<file path="src/rtl/axi_slv_wr_ctrl_if.sv">
// AXI4 write-channel bundle (AW, W, B) between a master and the slave write controller.
interface axi_slv_wr_ctrl_if #(
  parameter int ID_W   = 4,
  parameter int ADDR_W = 32,
  parameter int DATA_W = 32
);
  logic [ID_W-1:0]     awid;
  logic [ADDR_W-1:0]   awaddr;
  logic [7:0]          awlen;
  logic [2:0]          awsize;
  logic [1:0]          awburst;
  logic                awvalid;
  logic                awready;
  logic [DATA_W-1:0]   wdata;
  logic [DATA_W/8-1:0] wstrb;
  logic                wlast;
  logic                wvalid;
  logic                wready;
  logic [ID_W-1:0]     bid;
  logic [1:0]          bresp;
  logic                bvalid;
  logic                bready;

  modport master (
    output awid, awaddr, awlen, awsize, awburst, awvalid,
    output wdata, wstrb, wlast, wvalid,
    output bready,
    input  awready, wready, bid, bresp, bvalid
  );

  modport slave (
    input  awid, awaddr, awlen, awsize, awburst, awvalid,
    input  wdata, wstrb, wlast, wvalid,
    input  bready,
    output awready, wready, bid, bresp, bvalid
  );
endinterface

</file>
<file path="src/rtl/axi_slv_wr_ctrl.sv">
// AXI4 slave write controller: one burst at a time, per-beat memory writes, one B response.
// Optional error checking (SLVERR, write suppression, wlast checks) under `AXI_SLV_WR_ERR_EN.
module axi_slv_wr_ctrl #(
  parameter int ID_W   = 4,
  parameter int ADDR_W = 32,
  parameter int DATA_W = 32,
  parameter int MEM_AW = 10
) (
  input  logic                aclk,
  input  logic                aresetn,
  axi_slv_wr_ctrl_if.slave    axi,
  output logic                mem_we,
  output logic [MEM_AW-1:0]   mem_addr,
  output logic [DATA_W-1:0]   mem_wdata,
  output logic [DATA_W/8-1:0] mem_be,
  output logic [1:0]          dbg_state
);
  localparam int STRB_W = DATA_W / 8;
  localparam int LSB    = $clog2(STRB_W);

  typedef enum logic [1:0] {IDLE = 2'd0, DATA = 2'd1, RESP = 2'd2} state_t;

  // Handshakes are plain AXI valid/ready: a transfer happens on the rising edge where both are 1;
  // the slave only raises ready (awready, wready) or valid (bvalid) in its own state, so the three
  // are mutually exclusive, and bvalid/bid/bresp hold until bready.
  state_t              state_q, state_d;
  logic                init_q;
  logic [ADDR_W-1:0]   addr_q, addr_nx, step, wrap_mask;
  logic [7:0]          len_q, cnt_q;
  logic [2:0]          size_q;
  logic [1:0]          burst_q;
  logic                err_q;
  logic                aw_hs, w_hs, b_hs, last_beat, wrap_ok;
  logic                beat_bad, last_bad;

  assign axi.awready = (state_q == IDLE) && init_q;
  assign axi.wready  = (state_q == DATA);
  assign axi.bvalid  = (state_q == RESP);
  assign dbg_state   = state_q;

  assign aw_hs     = axi.awvalid && axi.awready;
  assign w_hs      = axi.wvalid && axi.wready;
  assign b_hs      = axi.bvalid && axi.bready;
  assign last_beat = (cnt_q == len_q);

  always_ff @(posedge aclk or negedge aresetn) begin
    if (!aresetn) state_q <= IDLE;
    else          state_q <= state_d;
  end

  always_comb begin
    state_d = state_q;
    case (state_q)
      IDLE:    if (aw_hs) state_d = DATA;
      DATA:    if (w_hs && last_beat) state_d = RESP;
      RESP:    if (b_hs) state_d = IDLE;
      default: state_d = IDLE;
    endcase
  end

  // WRAP only for legal lengths; anything else falls back to INCR
  always_comb begin
    step      = ADDR_W'(1) << size_q;
    wrap_mask = ((ADDR_W'(len_q) + ADDR_W'(1)) << size_q) - ADDR_W'(1);
    wrap_ok   = (len_q == 8'd1) || (len_q == 8'd3) || (len_q == 8'd7) || (len_q == 8'd15);
    addr_nx   = addr_q + step;
    if (burst_q == 2'b00)
      addr_nx = addr_q;
    else if (burst_q == 2'b10 && wrap_ok)
      addr_nx = (addr_q & ~wrap_mask) | ((addr_q + step) & wrap_mask);
  end

`ifdef AXI_SLV_WR_ERR_EN
  assign beat_bad = (|addr_q[ADDR_W-1:MEM_AW+LSB]) || (size_q > 3'(LSB));
  assign last_bad = (axi.wlast != last_beat);
`else
  logic unused_wlast;
  assign unused_wlast = axi.wlast;
  assign beat_bad     = 1'b0;
  assign last_bad     = 1'b0;
`endif

  always_ff @(posedge aclk or negedge aresetn) begin
    if (!aresetn) begin
      init_q    <= 1'b0;
      addr_q    <= '0;
      len_q     <= '0;
      size_q    <= '0;
      burst_q   <= '0;
      cnt_q     <= '0;
      err_q     <= 1'b0;
      axi.bid   <= '0;
      axi.bresp <= '0;
      mem_we    <= 1'b0;
      mem_addr  <= '0;
      mem_wdata <= '0;
      mem_be    <= '0;
    end else begin
      init_q <= 1'b1;
      mem_we <= 1'b0;
      if (aw_hs) begin
        axi.bid   <= axi.awid;
        axi.bresp <= 2'b00;
        addr_q    <= axi.awaddr;
        len_q     <= axi.awlen;
        size_q    <= axi.awsize;
        burst_q   <= axi.awburst;
        cnt_q     <= '0;
        err_q     <= 1'b0;
      end
      if (w_hs) begin
        mem_we    <= !beat_bad;
        mem_addr  <= addr_q[MEM_AW+LSB-1:LSB];
        mem_wdata <= axi.wdata;
        mem_be    <= axi.wstrb;
        addr_q    <= addr_nx;
        cnt_q     <= cnt_q + 8'd1;
        err_q     <= err_q || beat_bad || last_bad;
        // response is decided on the final beat so bresp is stable when bvalid rises
        if (last_beat)
          axi.bresp <= (err_q || beat_bad || last_bad) ? 2'b10 : 2'b00;
      end
    end
  end
endmodule
</file>
<file path="src/flat_wrapper.sv">
// flat-port wrapper written by rule: the top's interface ports become plain ports
module axi_slv_wr_ctrl_flat 
#(
  parameter int ID_W   = 4,
  parameter int ADDR_W = 32,
  parameter int DATA_W = 32,
  parameter int MEM_AW = 10
)
  (aclk, aresetn, mem_we, mem_addr, mem_wdata, mem_be, dbg_state, axi_awid, axi_awaddr, axi_awlen, axi_awsize, axi_awburst, axi_awvalid, axi_wdata, axi_wstrb, axi_wlast, axi_wvalid, axi_bready, axi_awready, axi_wready, axi_bid, axi_bresp, axi_bvalid);
  axi_slv_wr_ctrl_if #(.ID_W(ID_W), .ADDR_W(ADDR_W), .DATA_W(DATA_W)) axi_i ();
  input  logic aclk;
  input  logic aresetn;
  output logic mem_we;
  output logic [MEM_AW-1:0] mem_addr;
  output logic [DATA_W-1:0] mem_wdata;
  output logic [DATA_W/8-1:0] mem_be;
  output logic [1:0] dbg_state;
  input wire logic [$bits(axi_i.awid)-1:0] axi_awid;
  input wire logic [$bits(axi_i.awaddr)-1:0] axi_awaddr;
  input wire logic [$bits(axi_i.awlen)-1:0] axi_awlen;
  input wire logic [$bits(axi_i.awsize)-1:0] axi_awsize;
  input wire logic [$bits(axi_i.awburst)-1:0] axi_awburst;
  input wire logic [$bits(axi_i.awvalid)-1:0] axi_awvalid;
  input wire logic [$bits(axi_i.wdata)-1:0] axi_wdata;
  input wire logic [$bits(axi_i.wstrb)-1:0] axi_wstrb;
  input wire logic [$bits(axi_i.wlast)-1:0] axi_wlast;
  input wire logic [$bits(axi_i.wvalid)-1:0] axi_wvalid;
  input wire logic [$bits(axi_i.bready)-1:0] axi_bready;
  output wire logic [$bits(axi_i.awready)-1:0] axi_awready;
  output wire logic [$bits(axi_i.wready)-1:0] axi_wready;
  output wire logic [$bits(axi_i.bid)-1:0] axi_bid;
  output wire logic [$bits(axi_i.bresp)-1:0] axi_bresp;
  output wire logic [$bits(axi_i.bvalid)-1:0] axi_bvalid;
  assign axi_i.awid = axi_awid;
  assign axi_i.awaddr = axi_awaddr;
  assign axi_i.awlen = axi_awlen;
  assign axi_i.awsize = axi_awsize;
  assign axi_i.awburst = axi_awburst;
  assign axi_i.awvalid = axi_awvalid;
  assign axi_i.wdata = axi_wdata;
  assign axi_i.wstrb = axi_wstrb;
  assign axi_i.wlast = axi_wlast;
  assign axi_i.wvalid = axi_wvalid;
  assign axi_i.bready = axi_bready;
  assign axi_awready = axi_i.awready;
  assign axi_wready = axi_i.wready;
  assign axi_bid = axi_i.bid;
  assign axi_bresp = axi_i.bresp;
  assign axi_bvalid = axi_i.bvalid;
  axi_slv_wr_ctrl #(.ID_W(ID_W), .ADDR_W(ADDR_W), .DATA_W(DATA_W), .MEM_AW(MEM_AW)) u_core (.aclk(aclk), .aresetn(aresetn), .axi(axi_i), .mem_we(mem_we), .mem_addr(mem_addr), .mem_wdata(mem_wdata), .mem_be(mem_be), .dbg_state(dbg_state));
endmodule
</file>
<file path="config.mk">
export PLATFORM = ihp-sg13g2
export DESIGN_NAME = axi_slv_wr_ctrl_flat
export DESIGN_NICKNAME = d
export VERILOG_FILES = /design/src/rtl/axi_slv_wr_ctrl_if.sv /design/src/rtl/axi_slv_wr_ctrl.sv /design/src/flat_wrapper.sv
export SDC_FILE = /design/constraint.sdc
export NUM_CORES = 1
export LEC_CHECK = 0
export BUFFER_PORTS_ARGS = -buffer_cell sg13g2_buf_2
export CAP_MARGIN = 10
export CELL_PAD_IN_SITES_DETAIL_PLACEMENT = 1
export CELL_PAD_IN_SITES_GLOBAL_PLACEMENT = 1
export CORE_ASPECT_RATIO = 1.5
export CORE_MARGIN = 20
export CORE_UTILIZATION = 39
export CTS_BUF_LIST = sg13g2_buf_8
export DETAILED_ROUTE_END_ITERATION = 8
export PLACE_DENSITY = 0.79
export SLEW_MARGIN = 15
export SYNTH_ARGS = -nofsm -noshare
export SYNTH_HDL_FRONTEND = slang
export SYNTH_SLANG_ARGS = --single-unit
</file>
<file path="constraint.sdc">
create_clock -name aclk -period 1.75 [get_ports aclk]
set_input_delay 0.175 -clock aclk [delete_from_list [all_inputs] [get_ports aclk]]
set_output_delay 0.175 -clock aclk [all_outputs]
set_load 0.01 [all_outputs]
</file>
<file path="ihp-sg13g2_excerpts/config.mk">
# Some lines of ihp-sg13g2/config.mk
# The design's config.mk overrides what is set with ?=.
export DONT_USE_CELLS += \
sg13g2_lgcp_1 \
sg13g2_sighold \
sg13g2_slgcp_1 \
sg13g2_dfrbp_2
export IO_PLACER_V ?= Metal2
export IO_PLACER_H ?= Metal3
export CORE_MARGIN ?= 17.5
export PLACE_DENSITY ?= 0.65
export MIN_ROUTING_LAYER    ?= Metal2
export MAX_ROUTING_LAYER    ?= Metal5
</file>
<file path="ihp-sg13g2_excerpts/tech.lef">
# Some lines of ihp-sg13g2/lef/sg13g2_tech.lef
LAYER Metal1
  TYPE ROUTING ;
  DIRECTION HORIZONTAL ;
  PITCH 0.42 ;
  WIDTH 0.16 ;
END Metal1
LAYER Metal2
  TYPE ROUTING ;
  DIRECTION VERTICAL ;
  PITCH 0.48 ;
  WIDTH 0.20 ;
END Metal2
LAYER Metal3
  TYPE ROUTING ;
  DIRECTION HORIZONTAL ;
  PITCH 0.42 ;
  WIDTH 0.20 ;
END Metal3
LAYER Metal4
  TYPE ROUTING ;
  DIRECTION VERTICAL ;
  PITCH 0.48 ;
  WIDTH 0.20 ;
END Metal4
LAYER Metal5
  TYPE ROUTING ;
  DIRECTION HORIZONTAL ;
  PITCH 0.42 ;
  WIDTH 0.20 ;
END Metal5
# Some lines of ihp-sg13g2/lef/sg13g2_stdcell.lef
SITE CoreSite
  CLASS CORE ;
  SIZE 0.48 BY 3.78 ;
END CoreSite
</file>
<file path="ihp-sg13g2_excerpts/setRC.tcl">
# Some lines of ihp-sg13g2/setRC.tcl
# Resistance in kohm and capacitance in pF, per um of wire. Final timing uses extracted values instead.
set_layer_rc -layer Metal2 -resistance 2.53519E-03 -capacitance 1.69121E-04
set_layer_rc -layer Metal3 -resistance 1.54329E-03 -capacitance 1.82832E-04
set_layer_rc -layer Metal4 -resistance 6.31424E-04 -capacitance 1.66454E-04
set_layer_rc -layer Metal5 -resistance 6.84051E-04 -capacitance 8.57431E-05
set_wire_rc -signal -resistance 2.07259E-03 -capacitance 1.73072E-04
set_wire_rc -clock -resistance 2.48603E-03 -capacitance 1.44812E-04
</file>
<file path="ihp-sg13g2_excerpts/cells.lib">
/* Parts of the Liberty data used for synthesis and timing (excerpt, values as in the source). It
   holds, for a selection of cell families, the type with the most instances after synthesis of run
   1. Some cells of the worst setup path after layout of run 1 are included. Delay tables are given
   for some arcs of that path, cut to the rows and columns near its slews and loads. Of an arc's
   conditions, only those that set its delay on the path are kept. Further tables are examples, with
   their first few index points only. Other cells, attributes and tables are omitted. */
/* ihp-sg13g2/lib/sg13g2_stdcell_typ_1p20V_25C.lib */
library (sg13g2_stdcell_typ_1p20V_25C) {
  delay_model : table_lookup;
  capacitive_load_unit (1,pf);
  leakage_power_unit : "1pW";
  time_unit : "1ns";
  voltage_unit : "1V";
  nom_temperature : 25;
  nom_voltage : 1.2;
  operating_conditions (sg13g2_stdcell_typ_1p20V_25C) {
    process : 1;
    temperature : 25;
    voltage : 1.2;
  }
  lu_table_template (TIMING_DELAY_7x7ds1) {
    variable_1 : input_net_transition;
    variable_2 : total_output_net_capacitance;
  }
  power_lut_template (passive_POWER_7x1ds1) {
    variable_1 : input_transition_time;
  }
  cell (sg13g2_a21oi_1) {
    area : 9.072;
    pin (Y) {
      direction : "output";
      function : "!((A1*A2)+B1)";
      timing () {
        related_pin : "A2";
        timing_sense : negative_unate;
        timing_type : combinational;
        cell_rise (TIMING_DELAY_7x7ds1) {
          index_1 ("0.0186, 0.0966");
          index_2 ("0.001, 0.0234");
          values ( \
            "0.0549455, 0.186451", \
            "0.0831245, 0.219637" \
          );
        }
      }
    }
    pin (A1) {
      direction : "input";
      capacitance : 0.00301392;
      rise_capacitance : 0.00298592;
      fall_capacitance : 0.00304192;
    }
    pin (A2) {
      direction : "input";
      capacitance : 0.00304949;
      rise_capacitance : 0.00309582;
      fall_capacitance : 0.00300316;
    }
    pin (B1) {
      direction : "input";
      capacitance : 0.00287829;
      rise_capacitance : 0.0029488;
      fall_capacitance : 0.00280779;
    }
  }
  cell (sg13g2_a221oi_1) {
    area : 14.5152;
    pin (Y) {
      direction : "output";
      function : "!((A1*A2)+(B1*B2)+C1)";
      timing () {
        related_pin : "C1";
        timing_sense : negative_unate;
        timing_type : combinational;
        when : "(!A1 * !A2 * B1 * !B2)";
        cell_fall (TIMING_DELAY_7x7ds1) {
          index_1 ("0.0186, 0.0966, 0.174");
          index_2 ("0.001, 0.0234");
          values ( \
            "0.0251661, 0.0766591", \
            "0.0502462, 0.123242", \
            "0.0637931, 0.158347" \
          );
        }
      }
    }
    pin (A1) {
      direction : "input";
      capacitance : 0.00296655;
      rise_capacitance : 0.00294125;
      fall_capacitance : 0.00299185;
    }
    pin (A2) {
      direction : "input";
      capacitance : 0.00300247;
      rise_capacitance : 0.00305076;
      fall_capacitance : 0.00295419;
    }
    pin (B1) {
      direction : "input";
      capacitance : 0.00292453;
      rise_capacitance : 0.00291621;
      fall_capacitance : 0.00293285;
    }
    pin (B2) {
      direction : "input";
      capacitance : 0.00302059;
      rise_capacitance : 0.00308525;
      fall_capacitance : 0.00295594;
    }
    pin (C1) {
      direction : "input";
      capacitance : 0.0028559;
      rise_capacitance : 0.00293337;
      fall_capacitance : 0.00277843;
    }
  }
  cell (sg13g2_and3_1) {
    area : 12.7008;
    pin (X) {
      direction : "output";
      function : "(A*B*C)";
      timing () {
        related_pin : "B";
        timing_sense : positive_unate;
        timing_type : combinational;
        cell_rise (TIMING_DELAY_7x7ds1) {
          index_1 ("0.0186, 0.0966, 0.174");
          index_2 ("0.001, 0.0234");
          values ( \
            "0.0991048, 0.174572", \
            "0.129781, 0.205969", \
            "0.152556, 0.230409" \
          );
        }
      }
    }
    pin (A) {
      direction : "input";
      capacitance : 0.00253572;
      rise_capacitance : 0.0025286;
      fall_capacitance : 0.00254283;
    }
    pin (B) {
      direction : "input";
      capacitance : 0.00251441;
      rise_capacitance : 0.00255653;
      fall_capacitance : 0.00247229;
    }
    pin (C) {
      direction : "input";
      capacitance : 0.00252248;
      rise_capacitance : 0.00257661;
      fall_capacitance : 0.00246835;
    }
  }
  cell (sg13g2_buf_1) {
    area : 7.2576;
    pin (X) {
      direction : "output";
      function : "A";
      timing () {
        related_pin : "A";
        timing_sense : positive_unate;
        timing_type : combinational;
        cell_rise (TIMING_DELAY_7x7ds1) {
          index_1 ("0.0186, 0.0966, 0.174");
          index_2 ("0.001, 0.0234");
          values ( \
            "0.0497009, 0.115315", \
            "0.0829743, 0.149228", \
            "0.103788, 0.170779" \
          );
        }
      }
    }
    pin (A) {
      direction : "input";
      capacitance : 0.00226339;
      rise_capacitance : 0.00229273;
      fall_capacitance : 0.00223405;
    }
  }
  cell (sg13g2_dfrbpq_1) {
    area : 48.9888;
    cell_leakage_power : 510.516;
    pin (Q) {
      direction : "output";
      function : "IQ";
    }
    pin (CLK) {
      direction : "input";
      capacitance : 0.00276968;
      rise_capacitance : 0.00296935;
      fall_capacitance : 0.00253673;
      internal_power () {
        rise_power (passive_POWER_7x1ds1) {
          index_1 ("0.0186, 0.0966, 0.174");
          values ( \
            "0.0110468, 0.0106605, 0.0106869" \
          );
        }
      }
    }
    pin (D) {
      direction : "input";
      capacitance : 0.00141962;
      rise_capacitance : 0.00140953;
      fall_capacitance : 0.00142972;
    }
    pin (RESET_B) {
      direction : "input";
      capacitance : 0.00508666;
      rise_capacitance : 0.00509659;
      fall_capacitance : 0.00507838;
    }
    ff (IQ,IQN) {
      clear : "RESET_B'";
      clocked_on : "CLK";
      next_state : "D";
    }
  }
  cell (sg13g2_dfrbpq_2) {
    area : 50.8032;
    pin (Q) {
      direction : "output";
      function : "IQ";
      timing () {
        related_pin : "CLK";
        timing_sense : non_unate;
        timing_type : rising_edge;
        cell_rise (TIMING_DELAY_7x7ds1) {
          index_1 ("0.0186, 0.0966");
          index_2 ("0.001, 0.0468, 0.078");
          values ( \
            "0.167479, 0.239245, 0.282804", \
            "0.205028, 0.276785, 0.320311" \
          );
        }
      }
    }
    pin (CLK) {
      direction : "input";
      capacitance : 0.00277906;
      rise_capacitance : 0.00297907;
      fall_capacitance : 0.00254571;
    }
    pin (D) {
      direction : "input";
      capacitance : 0.00142328;
      rise_capacitance : 0.00141333;
      fall_capacitance : 0.00143324;
    }
    pin (RESET_B) {
      direction : "input";
      capacitance : 0.00513072;
      rise_capacitance : 0.00514108;
      fall_capacitance : 0.00512209;
    }
    ff (IQ,IQN) {
      clear : "RESET_B'";
      clocked_on : "CLK";
      next_state : "D";
    }
  }
  cell (sg13g2_mux2_1) {
    area : 18.144;
    cell_leakage_power : 246.339;
    pin (X) {
      direction : "output";
      function : "(!S*A0)+(S*A1)";
    }
    pin (A0) {
      direction : "input";
      capacitance : 0.00278055;
      rise_capacitance : 0.00282301;
      fall_capacitance : 0.00273808;
    }
    pin (A1) {
      direction : "input";
      capacitance : 0.00288461;
      rise_capacitance : 0.0029269;
      fall_capacitance : 0.00284232;
    }
    pin (S) {
      direction : "input";
      capacitance : 0.00505031;
      rise_capacitance : 0.00509659;
      fall_capacitance : 0.00500403;
    }
  }
  cell (sg13g2_nor4_2) {
    area : 21.7728;
    pin (Y) {
      direction : "output";
      function : "!(A+B+C+D)";
      timing () {
        related_pin : "C";
        timing_sense : negative_unate;
        timing_type : combinational;
        cell_rise (TIMING_DELAY_7x7ds1) {
          index_1 ("0.0186, 0.0966, 0.174");
          index_2 ("0.001, 0.0468, 0.078");
          values ( \
            "0.0914896, 0.366506, 0.550948", \
            "0.115165, 0.392629, 0.577629", \
            "0.13108, 0.416917, 0.602156" \
          );
        }
      }
    }
    pin (A) {
      direction : "input";
      capacitance : 0.00575888;
      rise_capacitance : 0.00569235;
      fall_capacitance : 0.0058254;
    }
    pin (B) {
      direction : "input";
      capacitance : 0.00571716;
      rise_capacitance : 0.00569981;
      fall_capacitance : 0.0057345;
    }
    pin (C) {
      direction : "input";
      capacitance : 0.00567206;
      rise_capacitance : 0.00570015;
      fall_capacitance : 0.00564397;
    }
    pin (D) {
      direction : "input";
      capacitance : 0.00553397;
      rise_capacitance : 0.00571868;
      fall_capacitance : 0.00534926;
    }
  }
  cell (sg13g2_o21ai_1) {
    area : 9.072;
    cell_leakage_power : 126.64;
    pin (Y) {
      direction : "output";
      function : "!((A1+A2)*B1)";
    }
    pin (A1) {
      direction : "input";
      capacitance : 0.00337155;
      rise_capacitance : 0.00346418;
      fall_capacitance : 0.00327892;
    }
    pin (A2) {
      direction : "input";
      capacitance : 0.0033406;
      rise_capacitance : 0.00352754;
      fall_capacitance : 0.00315366;
    }
    pin (B1) {
      direction : "input";
      capacitance : 0.00320963;
      rise_capacitance : 0.00329962;
      fall_capacitance : 0.00311964;
    }
  }
}
</file>
**Cells and area after synthesis of run 1, for the excerpt's cell types**

Instances and area:

| library cell | count | area (sq um) |
|---|---|---|
| dfrbpq_1 | 89 | 4360.0 |
| mux2_1 | 57 | 1034.2 |
| o21ai_1 | 50 | 453.6 |
| buf_1 | 22 | 159.7 |
| a21oi_1 | 20 | 181.4 |
| a221oi_1 | 12 | 174.2 |
| and3_1 | 5 | 63.5 |
| nor4_2 | 1 | 21.8 |
| other types (24) | 208 | 2017.3 |
| total | 464 | 8465.7 |

**Slew, load and delay along the final worst setup path of run 1**

Loads are pin plus wire capacitance. Wire resistance can move a delay away from a plain table lookup.

- Kind: flip-flop to flip-flop
- Launch clock arrival: 0.2264 ns

Arcs:

| library cell | timing arc | edges | input wire delay (ns) | input transition (ns) | output load (pF) | cell delay (ns) |
|---|---|---|---|---|---|---|
| dfrbpq_2 | CLK->Q | rise->rise | 0.0000 | 0.0314 | 0.0130 | 0.1923 |
| buf_2 | A->X | rise->rise | 0.0001 | 0.0399 | 0.0182 | 0.0926 |
| and3_1 | B->X | rise->rise | 0.0002 | 0.0476 | 0.0131 | 0.1511 |
| buf_1 | A->X | rise->rise | 0.0003 | 0.0690 | 0.0217 | 0.1321 |
| a221oi_1 | C1->Y | rise->fall | 0.0002 | 0.0960 | 0.0042 | 0.0604 |
| buf_2 | A->X | fall->fall | 0.0000 | 0.0787 | 0.0156 | 0.1087 |
| a21oi_1 | A2->Y | fall->rise | 0.0004 | 0.0373 | 0.0058 | 0.0903 |
| a221oi_1 | B1->Y | rise->fall | 0.0001 | 0.0813 | 0.0074 | 0.1004 |
| a21o_1 | A2->X | fall->fall | 0.0001 | 0.1068 | 0.0067 | 0.1512 |
| nor4_2 | C->Y | fall->rise | 0.0001 | 0.0379 | 0.0121 | 0.1641 |
| buf_2 | A->X | rise->rise | 0.0001 | 0.1596 | 0.0204 | 0.1437 |
| a21o_1 | A2->X | rise->rise | 0.0004 | 0.0555 | 0.0078 | 0.1219 |
| a22oi_1 | B1->Y | rise->fall | 0.0001 | 0.0463 | 0.0035 | 0.0593 |

- Arrival time: 1.7966 ns
- Data required time: 1.8448 ns
- Setup slack: 0.0482 ns

==> flow_summary_export.csv, run 1 <==
group,metric,value,unit
die,start_util,0.3971,
detailed_routing,routed.top_layer,"Metal4",
logic_synthesis,syn_area,8466,sq um
setup_path,crit_type,"reg2reg",
logic_synthesis,ys.warnings.count,1,
logic_synthesis,yosysUniqueCellTypes,32,
finish,final_cell_count_no_fill,671,
placed_design,dp_hpwl,16280,um
job,cap_violations,0,
sta,rsz0062_at_grt,"true",
power,p_leak,0.6770,uW
setup_path,endpoint,"u_core.addr_q[8]",
global_route,grt_max_degree,17,
setup_path,crit_start,"u_core.len_q[1]",
placed_design,dp_slack,-64.35,ps
placed_design,dp_cells,636,
logic_synthesis,synthMuxAreaShare,0.1222,
die,die_y,220.4,um
global_route,overflow,0,
setup_path,slowest_delay,190,ps
sta,drv_fanout,1,
sta,fin_skew,5.313,ps
sta,setup_violations,0,
logic_synthesis,yosysMostFrequentCell,"dfrbpq_1",
power,ir_drop,16370,uV
clocking,cts_made_buffers,17,
finish,final_nets,757,
setup_path,r2r-start,"u_core.len_q[1]",
setup_path,critPathRequiredTime,1840,ps
logic_synthesis,yosys.area.top_type,"dfrbpq_1",
detailed_routing,ant_nets,0,
setup_path,end_kind,"flip-flop",
logic_synthesis,yosys-top-cells-area,"dfrbpq_1, mux2_1, o21ai_1",
setup_path,cp_slowest_cell,"dfrbpq_2",
global_route,antenna_found_initial,0,
logic_synthesis,synth_compound_area_frac,0.1313,
setup_path,cp_common_cell,"buf_2",
sta,finalHoldViolCount,0,
logic_synthesis,avgSynthCellArea,18.25,sq um
finish,num_antenna_cells,0,
logic_synthesis,synthSimpleGateAreaFrac,0.1487,
logic_synthesis,ys_seq_elements,89,
hold_path,holdCritPathClass,"in2reg",
detailed_routing,wl_metal4,633,um
logic_synthesis,synthFlopType,"dfrbpq_1",
detailed_routing,vias,4171,
global_route,grt_pass1_wl,30330,um
sta,holdWs,104.5,ps
logic_synthesis,synth_top_area_frac,0.5150,
logic_synthesis,synthTopCellsByCount,"dfrbpq_1, mux2_1, o21ai_1, nand2_1, nor2_1",
setup_path,cp.depth,12,
die,die_w,160.3,um
sta,tightest_slew,270.8,ps
setup_path,start_kind,"flip-flop",
sta,min_period_over_period,0.9724,
sta,layout_setup_ws,48.22,ps
detailed_routing,drt_first_pass_iters,4,
global_route,grt_usage,0.07610,
detailed_routing,wl_metal3,7988,um
die,fp.coreArea,21320,sq um
finish,nFillCells,1446,
status,outcome,"complete, but fails checks",
setup_path,crit_family,"compound AO/OA/AOI/OAI gates",
finish,area_delta_synth_final,23.27,%
logic_synthesis,synth_nets,555,
die,dieArea,35340,sq um
die,num_io_pins,149,
clocking,clk_path_buf_depth,2,
detailed_routing,viasPerCell,6.216,
setup_path,ff2ff_path_depth,12,
die,tap_cells,0,
clocking,root_buffer,"buf_8",
setup_path,rr_endpoint,"u_core.addr_q[8]",
logic_synthesis,synth_xor_area_frac,0.02400,
logic_synthesis,synth_comb_area_leader,"simple AND/OR/NAND/NOR gates",
detailed_routing,drc_errors,0,
setup_path,crit_arrival,1800,ps
finish,seqCellArea,4369,sq um
sta,slew_violations,0,
power,p_per_area,834.1,nW/um^2
setup_path,crit_buf_inv,4,
finish,drive_above_1_share,0.2563,
detailed_routing,metal2Wirelength,11440,um
logic_synthesis,syn_inst,464,
clocking,cts_tree,"done",
clocking,numClockSinks,89,
detailed_routing,drt_wl_total,20060,um
global_route,grt_pass1_vias,4265,
setup_path,cp_cell_sequence,"buf_2, and3_1, buf_1, a221oi_1, buf_2, a21oi_1, a221oi_1, a21o_1, nor4_2, buf_2, a21o_1, a22oi_1",
setup_path,path_max_fanout,4,
detailed_routing,routedWlPerCell,29.90,um
clocking,clkLatencyLatePin,230,ps
clocking,clk_pin_slew,30,ps
setup_path,reg2reg_slack,50,ps
finish,multi_input_area,3632,sq um
finish,final_core_util,0.4895,
detailed_routing,drt_iter0_drc,289,
logic_synthesis,ys_seq_area_frac,0.5150,
placed_design,gp_congestion,0.5611,
clocking,cts_max_level,4,
status,violations,"fanout limit",
sta,fmax,587.6,MHz
sta,fin_crit,1702,ps
die,row_count,47,
sta,maxSlewHeadroom,0.8920,
placed_design,io_buffers,127,
==> cells by family after synthesis <==
logic type      count (synthesis)
compound gates                107
xor+xnor                       14
buf+inv                        54
flops                          89
mux                            57
other cells                     1
simple gates                  142
==> where the power goes <==
part | internal (uW) | switching, uW
logic | 1530 | 1660
clock network | 719 | 529
registers | 3860 | 405
==> layout make-up <==
cell class                      instances  area share
Inverter                               18    0.009562
Clock inverter                          7    0.003651
Multi-Input combinational cell        320      0.3481
Timing Repair Buffer                  219      0.1810
Clock buffer                           17     0.03842
Tie cell                                1   0.0006954
Sequential cell                        89      0.4186
==> sequential cells by signal, indices dropped and copies added, names as in the netlist <==
register	count
u_core.mem_we	1
u_core.mem_be	4
u_core.burst_q	2
u_core.addr_q	12
u_core.dbg_state	2
u_core.axi.bid	4
u_core.mem_addr	10
u_core.mem_wdata	32
u_core.init_q	1
u_core.cnt_q	8
u_core.len_q	8
u_core.size_q	3
u_core.axi.bresp	2
==> cells in the final DEF, fill, tap and decap left out, drive strengths merged <==
master and count:
tiehi 1, inv 25, a22oi 9, nand3 17, a221oi 12, mux2 57, a21oi 21, o21ai 50
nor3 11, dfrbpq 89, and4 4, nand2b 8, and3 5, buf 236, nor2b 3, or4 1
xor2 3, or2 4, nand4 8, xnor2 11, nor4 5, nor2 31, a21o 15, nand3b 3
and2 7, nand2 35
==> metrics by stage <==
step / setup TNS (ps) / area [sq um] / power [uW]
global placement: 0 / 9843 / 7183
global route: -135.9 / 10440 / 9196
finish: 0 / 10440 / 8705
detailed placement: -122.4 / 9843 / 7336
floorplan: 0 / 8466 / 6216
CTS: 0 / 10300 / 8634
==> worst min-delay path by stage <==
| stage | from | to | slack, ps | depth (start not counted) |
|---|---|---|---|---|
| after floorplan | aresetn | u_core.addr_q[0] | 270 | 0 |
| after global placement | u_core.axi.bresp[1] | u_core.axi.bresp[1] | 270 | 1 |
| after detailed placement | u_core.axi.bresp[1] | u_core.axi.bresp[1] | 280 | 1 |
| after CTS | axi_awsize[1] | u_core.size_q[1] | 90 | 3 |
| after global routing | axi_awsize[2] | u_core.size_q[2] | 80 | 3 |
| final | axi_awsize[2] | u_core.size_q[2] | 100 | 3 |
==> layer usage <==
layer,vias up,GRT usage
Metal3,92,0.1052
Metal1,2119,-
Metal2,1960,0.2129
Metal5,-,0
Metal4,0,0
==> timing repair <==
action                                  in CTS  in global routing
hold buffers                                 0                  0
gates resized for setup                      3                 17
pin swaps                                    1                 14
setup buffers                                1                 10
endpoints found under the setup margin       3                  6
==> worst register-to-register path: stages (launching register included) <==
cell	delay, ps
dfrbpq_2	190
buf_2	90
and3_1	150
buf_1	130
a221oi_1	60
buf_2	110
a21oi_1	90
a221oi_1	100
a21o_1	150
nor4_2	160
buf_2	140
a21o_1	120
a22oi_1	60
No activity file was read; power rests on OpenSTA's default activity.
==> run 2: changes to the inputs <==
--- a/config.mk
+++ b/config.mk
@@ -5,16 +5,18 @@
 export SDC_FILE = /design/constraint.sdc
 export NUM_CORES = 1
 export LEC_CHECK = 0
+export ABC_AREA = 1
 export BUFFER_PORTS_ARGS = -buffer_cell sg13g2_buf_2
 export CAP_MARGIN = 10
 export CELL_PAD_IN_SITES_DETAIL_PLACEMENT = 1
 export CELL_PAD_IN_SITES_GLOBAL_PLACEMENT = 1
 export CORE_ASPECT_RATIO = 1.5
 export CORE_MARGIN = 20
-export CORE_UTILIZATION = 39
+export CORE_UTILIZATION = 38
 export CTS_BUF_LIST = sg13g2_buf_8
+export CTS_CLUSTER_DIAMETER = 150
 export DETAILED_ROUTE_END_ITERATION = 8
-export PLACE_DENSITY = 0.79
+export PLACE_DENSITY = 0.78
 export SLEW_MARGIN = 15
 export SYNTH_ARGS = -nofsm -noshare
 export SYNTH_HDL_FRONTEND = slang
==> flow_summary_export.csv, run 2 <==
group,metric,value,unit
global_route,overflow,0,
detailed_routing,drt_iter0_drc,148,
setup_path,cp_common_cell,"nand2_1",
global_route,grt_pass1_wl,29970,um
detailed_routing,vias,4198,
setup_path,critPathRequiredTime,1870,ps
hold_path,holdCritPathClass,"in2reg",
sta,drv_fanout,1,
die,start_util,0.3912,
finish,regMostFlops,"u_core.mem_wdata",
finish,num_antenna_cells,0,
die,dieArea,35870,sq um
global_route,grt_pass1_vias,4247,
logic_synthesis,ys_seq_area_frac,0.5187,
sta,fin_crit,1773,ps
sta,slew_violations,0,
logic_synthesis,yosys-top-cells-area,"dfrbpq_1, mux2_1, nand2_1",
sta,maxSlewHeadroom,0.8883,
placed_design,dp_slack,-32.40,ps
sta,fin_skew,3.646,ps
logic_synthesis,avgSynthCellArea,16.88,sq um
setup_path,crit_buf_inv,1,
global_route,grt_max_degree,17,
finish,multi_input_area,3538,sq um
clocking,clk_pin_slew,30,ps
detailed_routing,drt_first_pass_iters,4,
finish,top_regs,"u_core.mem_wdata (32), u_core.addr_q (12), u_core.mem_addr (10)",
job,cap_violations,0,
die,row_count,47,
power,ir_drop,21390,uV
die,num_io_pins,149,
clocking,numClockSinks,89,
detailed_routing,ant_nets,0,
clocking,clk_path_buf_depth,2,
setup_path,path_max_fanout,4,
finish,seqCellArea,4371,sq um
sta,rsz0062_at_grt,"true",
finish,layout_commonest_cell,"buf_2",
status,outcome,"complete, but fails checks",
logic_synthesis,yosys.area.top_type,"dfrbpq_1",
finish,drive_above_1_share,0.2626,
sta,fmax,564.0,MHz
finish,final_cell_count_no_fill,716,
logic_synthesis,synthTopCellsByCount,"dfrbpq_1, nand2_1, inv_1, a21oi_1, mux2_1",
logic_synthesis,synthFlopType,"dfrbpq_1",
detailed_routing,viasPerCell,5.863,
die,die_y,222.2,um
clocking,root_buffer,"buf_8",
placed_design,io_buffers,127,
sta,setup_violations,1,
clocking,clkLatencyLatePin,230,ps
die,die_w,161.4,um
setup_path,crit_family,"simple AND/OR/NAND/NOR gates",
clocking,cts_tree,"done",
clocking,cts_made_buffers,17,
setup_path,cp_cell_sequence,"buf_2, xor2_1, o21ai_1, nand2_1, nand2_1, nor2b_1, nor2_1, nand3_1, nand2_2, nand3_1, nor3_2, nand3_1, nand2_1, nand2_1, nor2b_1, nor2b_1",
detailed_routing,routedWlPerCell,28.08,um
placed_design,dp_hpwl,16440,um
power,p_per_area,765.3,nW/um^2
sta,tightest_slew,280.0,ps
setup_path,start_kind,"flip-flop",
setup_path,crit_type,"reg2reg",
finish,final_cell_mix,"buf_2, buf_1, dfrbpq_1",
sta,layout_setup_ws,-22.91,ps
sta,finalHoldViolCount,0,
finish,largest_reg_flops,32,
logic_synthesis,syn_area,8406,sq um
logic_synthesis,yosysUniqueCellTypes,30,
setup_path,end_kind,"flip-flop",
global_route,grt_usage,0.07460,
sta,fin_setup_tns,-22.91,ps
setup_path,slowest_delay,200,ps
sta,min_period_over_period,1.013,
power,p_leak,0.6775,uW
setup_path,crit_arrival,1890,ps
finish,area_delta_synth_final,24.35,%
status,violations,"fanout limit, setup timing",
global_route,antenna_found_initial,0,
logic_synthesis,syn_inst,498,
logic_synthesis,ys_seq_elements,89,
setup_path,cp_slowest_cell,"dfrbpq_2",
placed_design,dp_cells,671,
logic_synthesis,synth_top_area_frac,0.5187,
die,fp.coreArea,21490,sq um
detailed_routing,drt_wl_total,20100,um
logic_synthesis,synth_nets,589,
logic_synthesis,ys.warnings.count,1,
detailed_routing,drc_errors,0,
die,tap_cells,0,
finish,nFillCells,1513,
finish,final_nets,802,
placed_design,gp_congestion,0.5825,
clocking,cts_max_level,4,
logic_synthesis,yosysMostFrequentCell,"dfrbpq_1",
[run 2: timing repair]
item                       4_1_cts  5_1_grt
pin swaps                        3       14
hold buffers                     0        0
resized for setup                3       18
cloned                           0        0
setup buffers                    3       19
setup endpoints to repair        3        5
[run 2: where the power goes]
group          switching, uW  internal (uW)
Combinational           1550           1210
Sequential               327           3670
Clock                    527            719
[run 2: cell type report]
class | count | area share
clock buffer | 17 | 0.03836
clock inverter | 7 | 0.003645
inverter | 46 | 0.02500
multi-input combinational | 338 | 0.3385
sequential | 89 | 0.4182
tie | 1 | 0.0006943
timing repair buffer | 218 | 0.1757
[run 2: cell families (layout without fill, tap and decap cells)]
family / Yosys count / after routing / share of synthesized area
xor gates and xnor gates: 13 / 13 / 0.02245
other: 1 / 1 / 0.0008634
AOI/OAI and AO/OA: 94 / 94 / 0.1076
and+or+nand+nor: 189 / 189 / 0.1934
DFF: 89 / 89 / 0.5187
muxes: 42 / 42 / 0.09066
buffers and inverters: 70 / 288 / 0.06627
[run 2: worst reg2reg max path, stage delays in order (launching register included)]
cell and delay (ps):
dfrbpq_2 200, buf_2 100, xor2_1 120, o21ai_1 140, nand2_1 90, nand2_1 80, nor2b_1 50, nor2_1 60
nand3_1 110, nand2_2 50, nand3_1 140, nor3_2 190, nand3_1 140, nand2_1 50, nand2_1 50, nor2b_1 60
nor2b_1 30
[run 2: per-stage QoR]
stage                     total power [uW]  hold slack (ps)  utilization  instance area, sq um
after floorplan                       5720            272.0            -                  8406
after global placement                6446            277.6       0.4553                  9783
after detailed placement              6591            276.7       0.4553                  9783
after CTS                             7883            108.6       0.4771                 10250
after global routing                  8473            98.17       0.4864                 10450
final                                 8000            123.8       0.4864                 10450
[run 2: worst paths after layout]
path                                           from             endpoint  slack [ps]  cells past startpoint
worst max register to register      u_core.len_q[0]    u_core.addr_q[10]         -20                     16
min in group asynchronous                   aresetn  u_core.dbg_state[0]         200                      1
worst max-delay path                u_core.len_q[0]    u_core.addr_q[10]         -20                     16
worst min-delay path                   axi_awlen[4]      u_core.len_q[4]         120                      3
worst min register to register  u_core.axi.bresp[1]  u_core.axi.bresp[1]         280                      1
max in group asynchronous                   aresetn  u_core.mem_wdata[3]        1040                      3
[run 2: layer usage]
metal	wire length [um]	GRT usage	vias to the layer above
Metal1	-	-	2196
Metal3	8556	0.1098	71
Metal5	0	0	-
Metal4	427	0	0
Metal2	11120	0.1997	1931
==> run 3: changes to the inputs <==
--- a/config.mk
+++ b/config.mk
@@ -11,12 +11,13 @@
 export CELL_PAD_IN_SITES_DETAIL_PLACEMENT = 1
 export CELL_PAD_IN_SITES_GLOBAL_PLACEMENT = 1
 export CORE_ASPECT_RATIO = 1.5
-export CORE_MARGIN = 20
-export CORE_UTILIZATION = 38
+export CORE_MARGIN = 35
+export CORE_UTILIZATION = 42
 export CTS_BUF_LIST = sg13g2_buf_8
 export CTS_CLUSTER_DIAMETER = 150
 export DETAILED_ROUTE_END_ITERATION = 8
-export PLACE_DENSITY = 0.78
+export PLACE_DENSITY = 0.82
+export RECOVER_POWER = 50
 export SLEW_MARGIN = 15
 export SYNTH_ARGS = -nofsm -noshare
 export SYNTH_HDL_FRONTEND = slang
==> constraint.sdc (replaced) <==
create_clock -name aclk -period 1.88 [get_ports aclk]
set_input_delay 0.188 -clock aclk [delete_from_list [all_inputs] [get_ports aclk]]
set_output_delay 0.188 -clock aclk [all_outputs]
set_load 0.01 [all_outputs]
==> flow_summary_export.csv, run 3 (synthesis results as in run 2) <==
group,metric,value,unit
sta,slew_violations,0,
placed_design,io_buffers,127,
die,die_w,185.5,um
global_route,grtUsagemetal2,0.1520,
sta,fin_skew,15.83,ps
die,row_count,45,
die,dieArea,45130,sq um
clocking,numClockSinks,89,
detailed_routing,ant_nets,0,
global_route,metal3_usage,0.09984,
clocking,clk_path_buf_depth,2,
power,ir_drop,20590,uV
power,internal_power,5056,uW
finish,largest_reg_flops,32,
finish,regMostFlops,"u_core.mem_wdata",
detailed_routing,drt_first_pass_iters,5,
finish,drive_above_1_share,0.1893,
clocking,clkLatencyLatePin,240,ps
job,cap_violations,0,
die,tap_cells,0,
global_route,overflow,0,
finish,final_cell_mix,"buf_1, dfrbpq_1, buf_2",
sta,drv_fanout,1,
global_route,grt-busiest-layer,"Metal2",
power,finalPower,7232,uW
power,power.switching,2175,uW
setup_path,end_kind,"flip-flop",
clocking,cts_tree,"done",
power,seqPwrFrac,0.515,
finish,design_area,10140,sq um
clocking,clk_pin_slew,30,ps
setup_path,crit_arrival,1880,ps
sta,maxSlewHeadroom,0.8984,
placed_design,dpl_cell_area,9647,sq um
sta,setup_violations,0,
die,start_util,0.4290,
placed_design,dp_hpwl,17410,um
finish,final_core_util,0.5175,
power,p_sw_frac,0.3008,
detailed_routing,routedWlPerCell,30.24,um
finish,layout_commonest_cell,"buf_1",
placed_design,gp_congestion,0.5841,
setup_path,critPathRequiredTime,2010,ps
finish,top_regs,"u_core.mem_wdata (32), u_core.addr_q (12), u_core.mem_addr (10)",
sta,tightest_slew,254.8,ps
die,fp.coreArea,19600,sq um
status,violations,"fanout limit",
detailed_routing,drt_wl_total,20920,um
status,outcome,"complete, but fails checks",
hold_path,holdCritPathClass,"in2reg",
detailed_routing,vias,4082,
power,comb_power_share,0.325,
sta,fmax,570.6,MHz
sta,min_period_over_period,0.9322,
finish,num_antenna_cells,0,
die,die_y,243.3,um
power,p_per_area,713.1,nW/um^2
global_route,grt_pass1_vias,4394,
global_route,grt_usage,0.06214,
clocking,cts_made_buffers,17,
clocking,cts_max_level,4,
detailed_routing,drc_errors,0,
global_route,antenna_found_initial,0,
global_route,grt_max_degree,17,
sta,finalHoldViolCount,0,
setup_path,path_max_fanout,7,
setup_path,crit_type,"reg2reg",
global_route,use_metal4,0.002150,
detailed_routing,viasPerCell,5.899,
finish,final_nets,778,
clocking,root_buffer,"buf_8",
power,p_leak,0.5756,uW
sta,fin_crit,1752,ps
die,num_io_pins,149,
global_route,grt_pass1_wl,31080,um
finish,area_delta_synth_final,20.63,%
sta,holdWs,126.8,ps
detailed_routing,drt_iter0_drc,219,
power,clockPowerShare,0.160,
setup_path,start_kind,"flip-flop",
[run 3: changes by cell type in the layout (fill, tap and decap cells not counted), sizes merged]
cell  previous run  this run
buf            235       211
[run 3: layer usage]
metal,wire [um],part of all wire,up-vias
Metal4,499,0.024,3
Metal3,9577,0.46,53
Metal1,-,-,2129
Metal2,10800,0.52,1897
Metal5,48,0.0023,-
[run 3: timing repair]
item	in CTS	in global routing
hold buffers	0	0
setup buffers	0	14
setup endpoints to repair	0	5
gates resized for setup	0	14
[run 3: area by class of cell]
class,instances,area (sq um)
clock buffers,17,401.0
clock inverters,7,38.10
fillers,1369,9455
inverters,46,263.1
multi-input cells,338,3505
flip-flops and latches,89,4367
tie cells,1,7.258
repair buffers,194,1559
[run 3: worst paths after layout]
| path | slack, ps | end | from | cells past startpoint |
|---|---|---|---|---|
| min in group asynchronous | 280 | u_core.len_q[1] | aresetn | 1 |
| max in group asynchronous | 1040 | u_core.addr_q[4] | aresetn | 3 |
| max reg2reg | 130 | u_core.addr_q[10] | u_core.len_q[0] | 15 |
| max | 130 | u_core.addr_q[10] | u_core.len_q[0] | 15 |
| min reg2reg | 290 | u_core.mem_addr[3] | u_core.mem_addr[3] | 2 |
| min | 130 | u_core.len_q[3] | axi_awlen[3] | 3 |
[run 3: worst max-delay path: stages, from the launching register on]
cell,delay [ps]
dfrbpq_2,230
nand2_2,100
nor3_2,160
nand4_1,190
nand2_1,90
nand2_2,60
nand3_1,70
nand3_1,80
nand2_1,50
nand3_1,110
nor3_2,190
nand3_1,120
nand2_1,50
nand2_1,50
nor2b_1,60
nor2b_1,40
[run 3: power groups by stage]
stage	clock network (uW)	logic (uW)	registers (uW)
5_1_grt	1260	2640	3790
3_5_place_dp	0	2330	3740
4_1_cts	1190	2350	3730
2_1_floorplan	0	1630	3690
3_3_place_gp	0	2230	3710
6_report	1160	2350	3730
[run 3: metrics by stage]
| step | instances | setup WS [ps] | setup TNS (ps) |
|---|---|---|---|
| after floorplan | 498 | 335.9 | 0 |
| after global placement | 654 | 86.95 | 0 |
| after detailed placement | 654 | 53.78 | 0 |
| after CTS | 678 | 43.82 | 0 |
| after global routing | 692 | -28.92 | -34.84 |
| final | 692 | 127.5 | 0 |
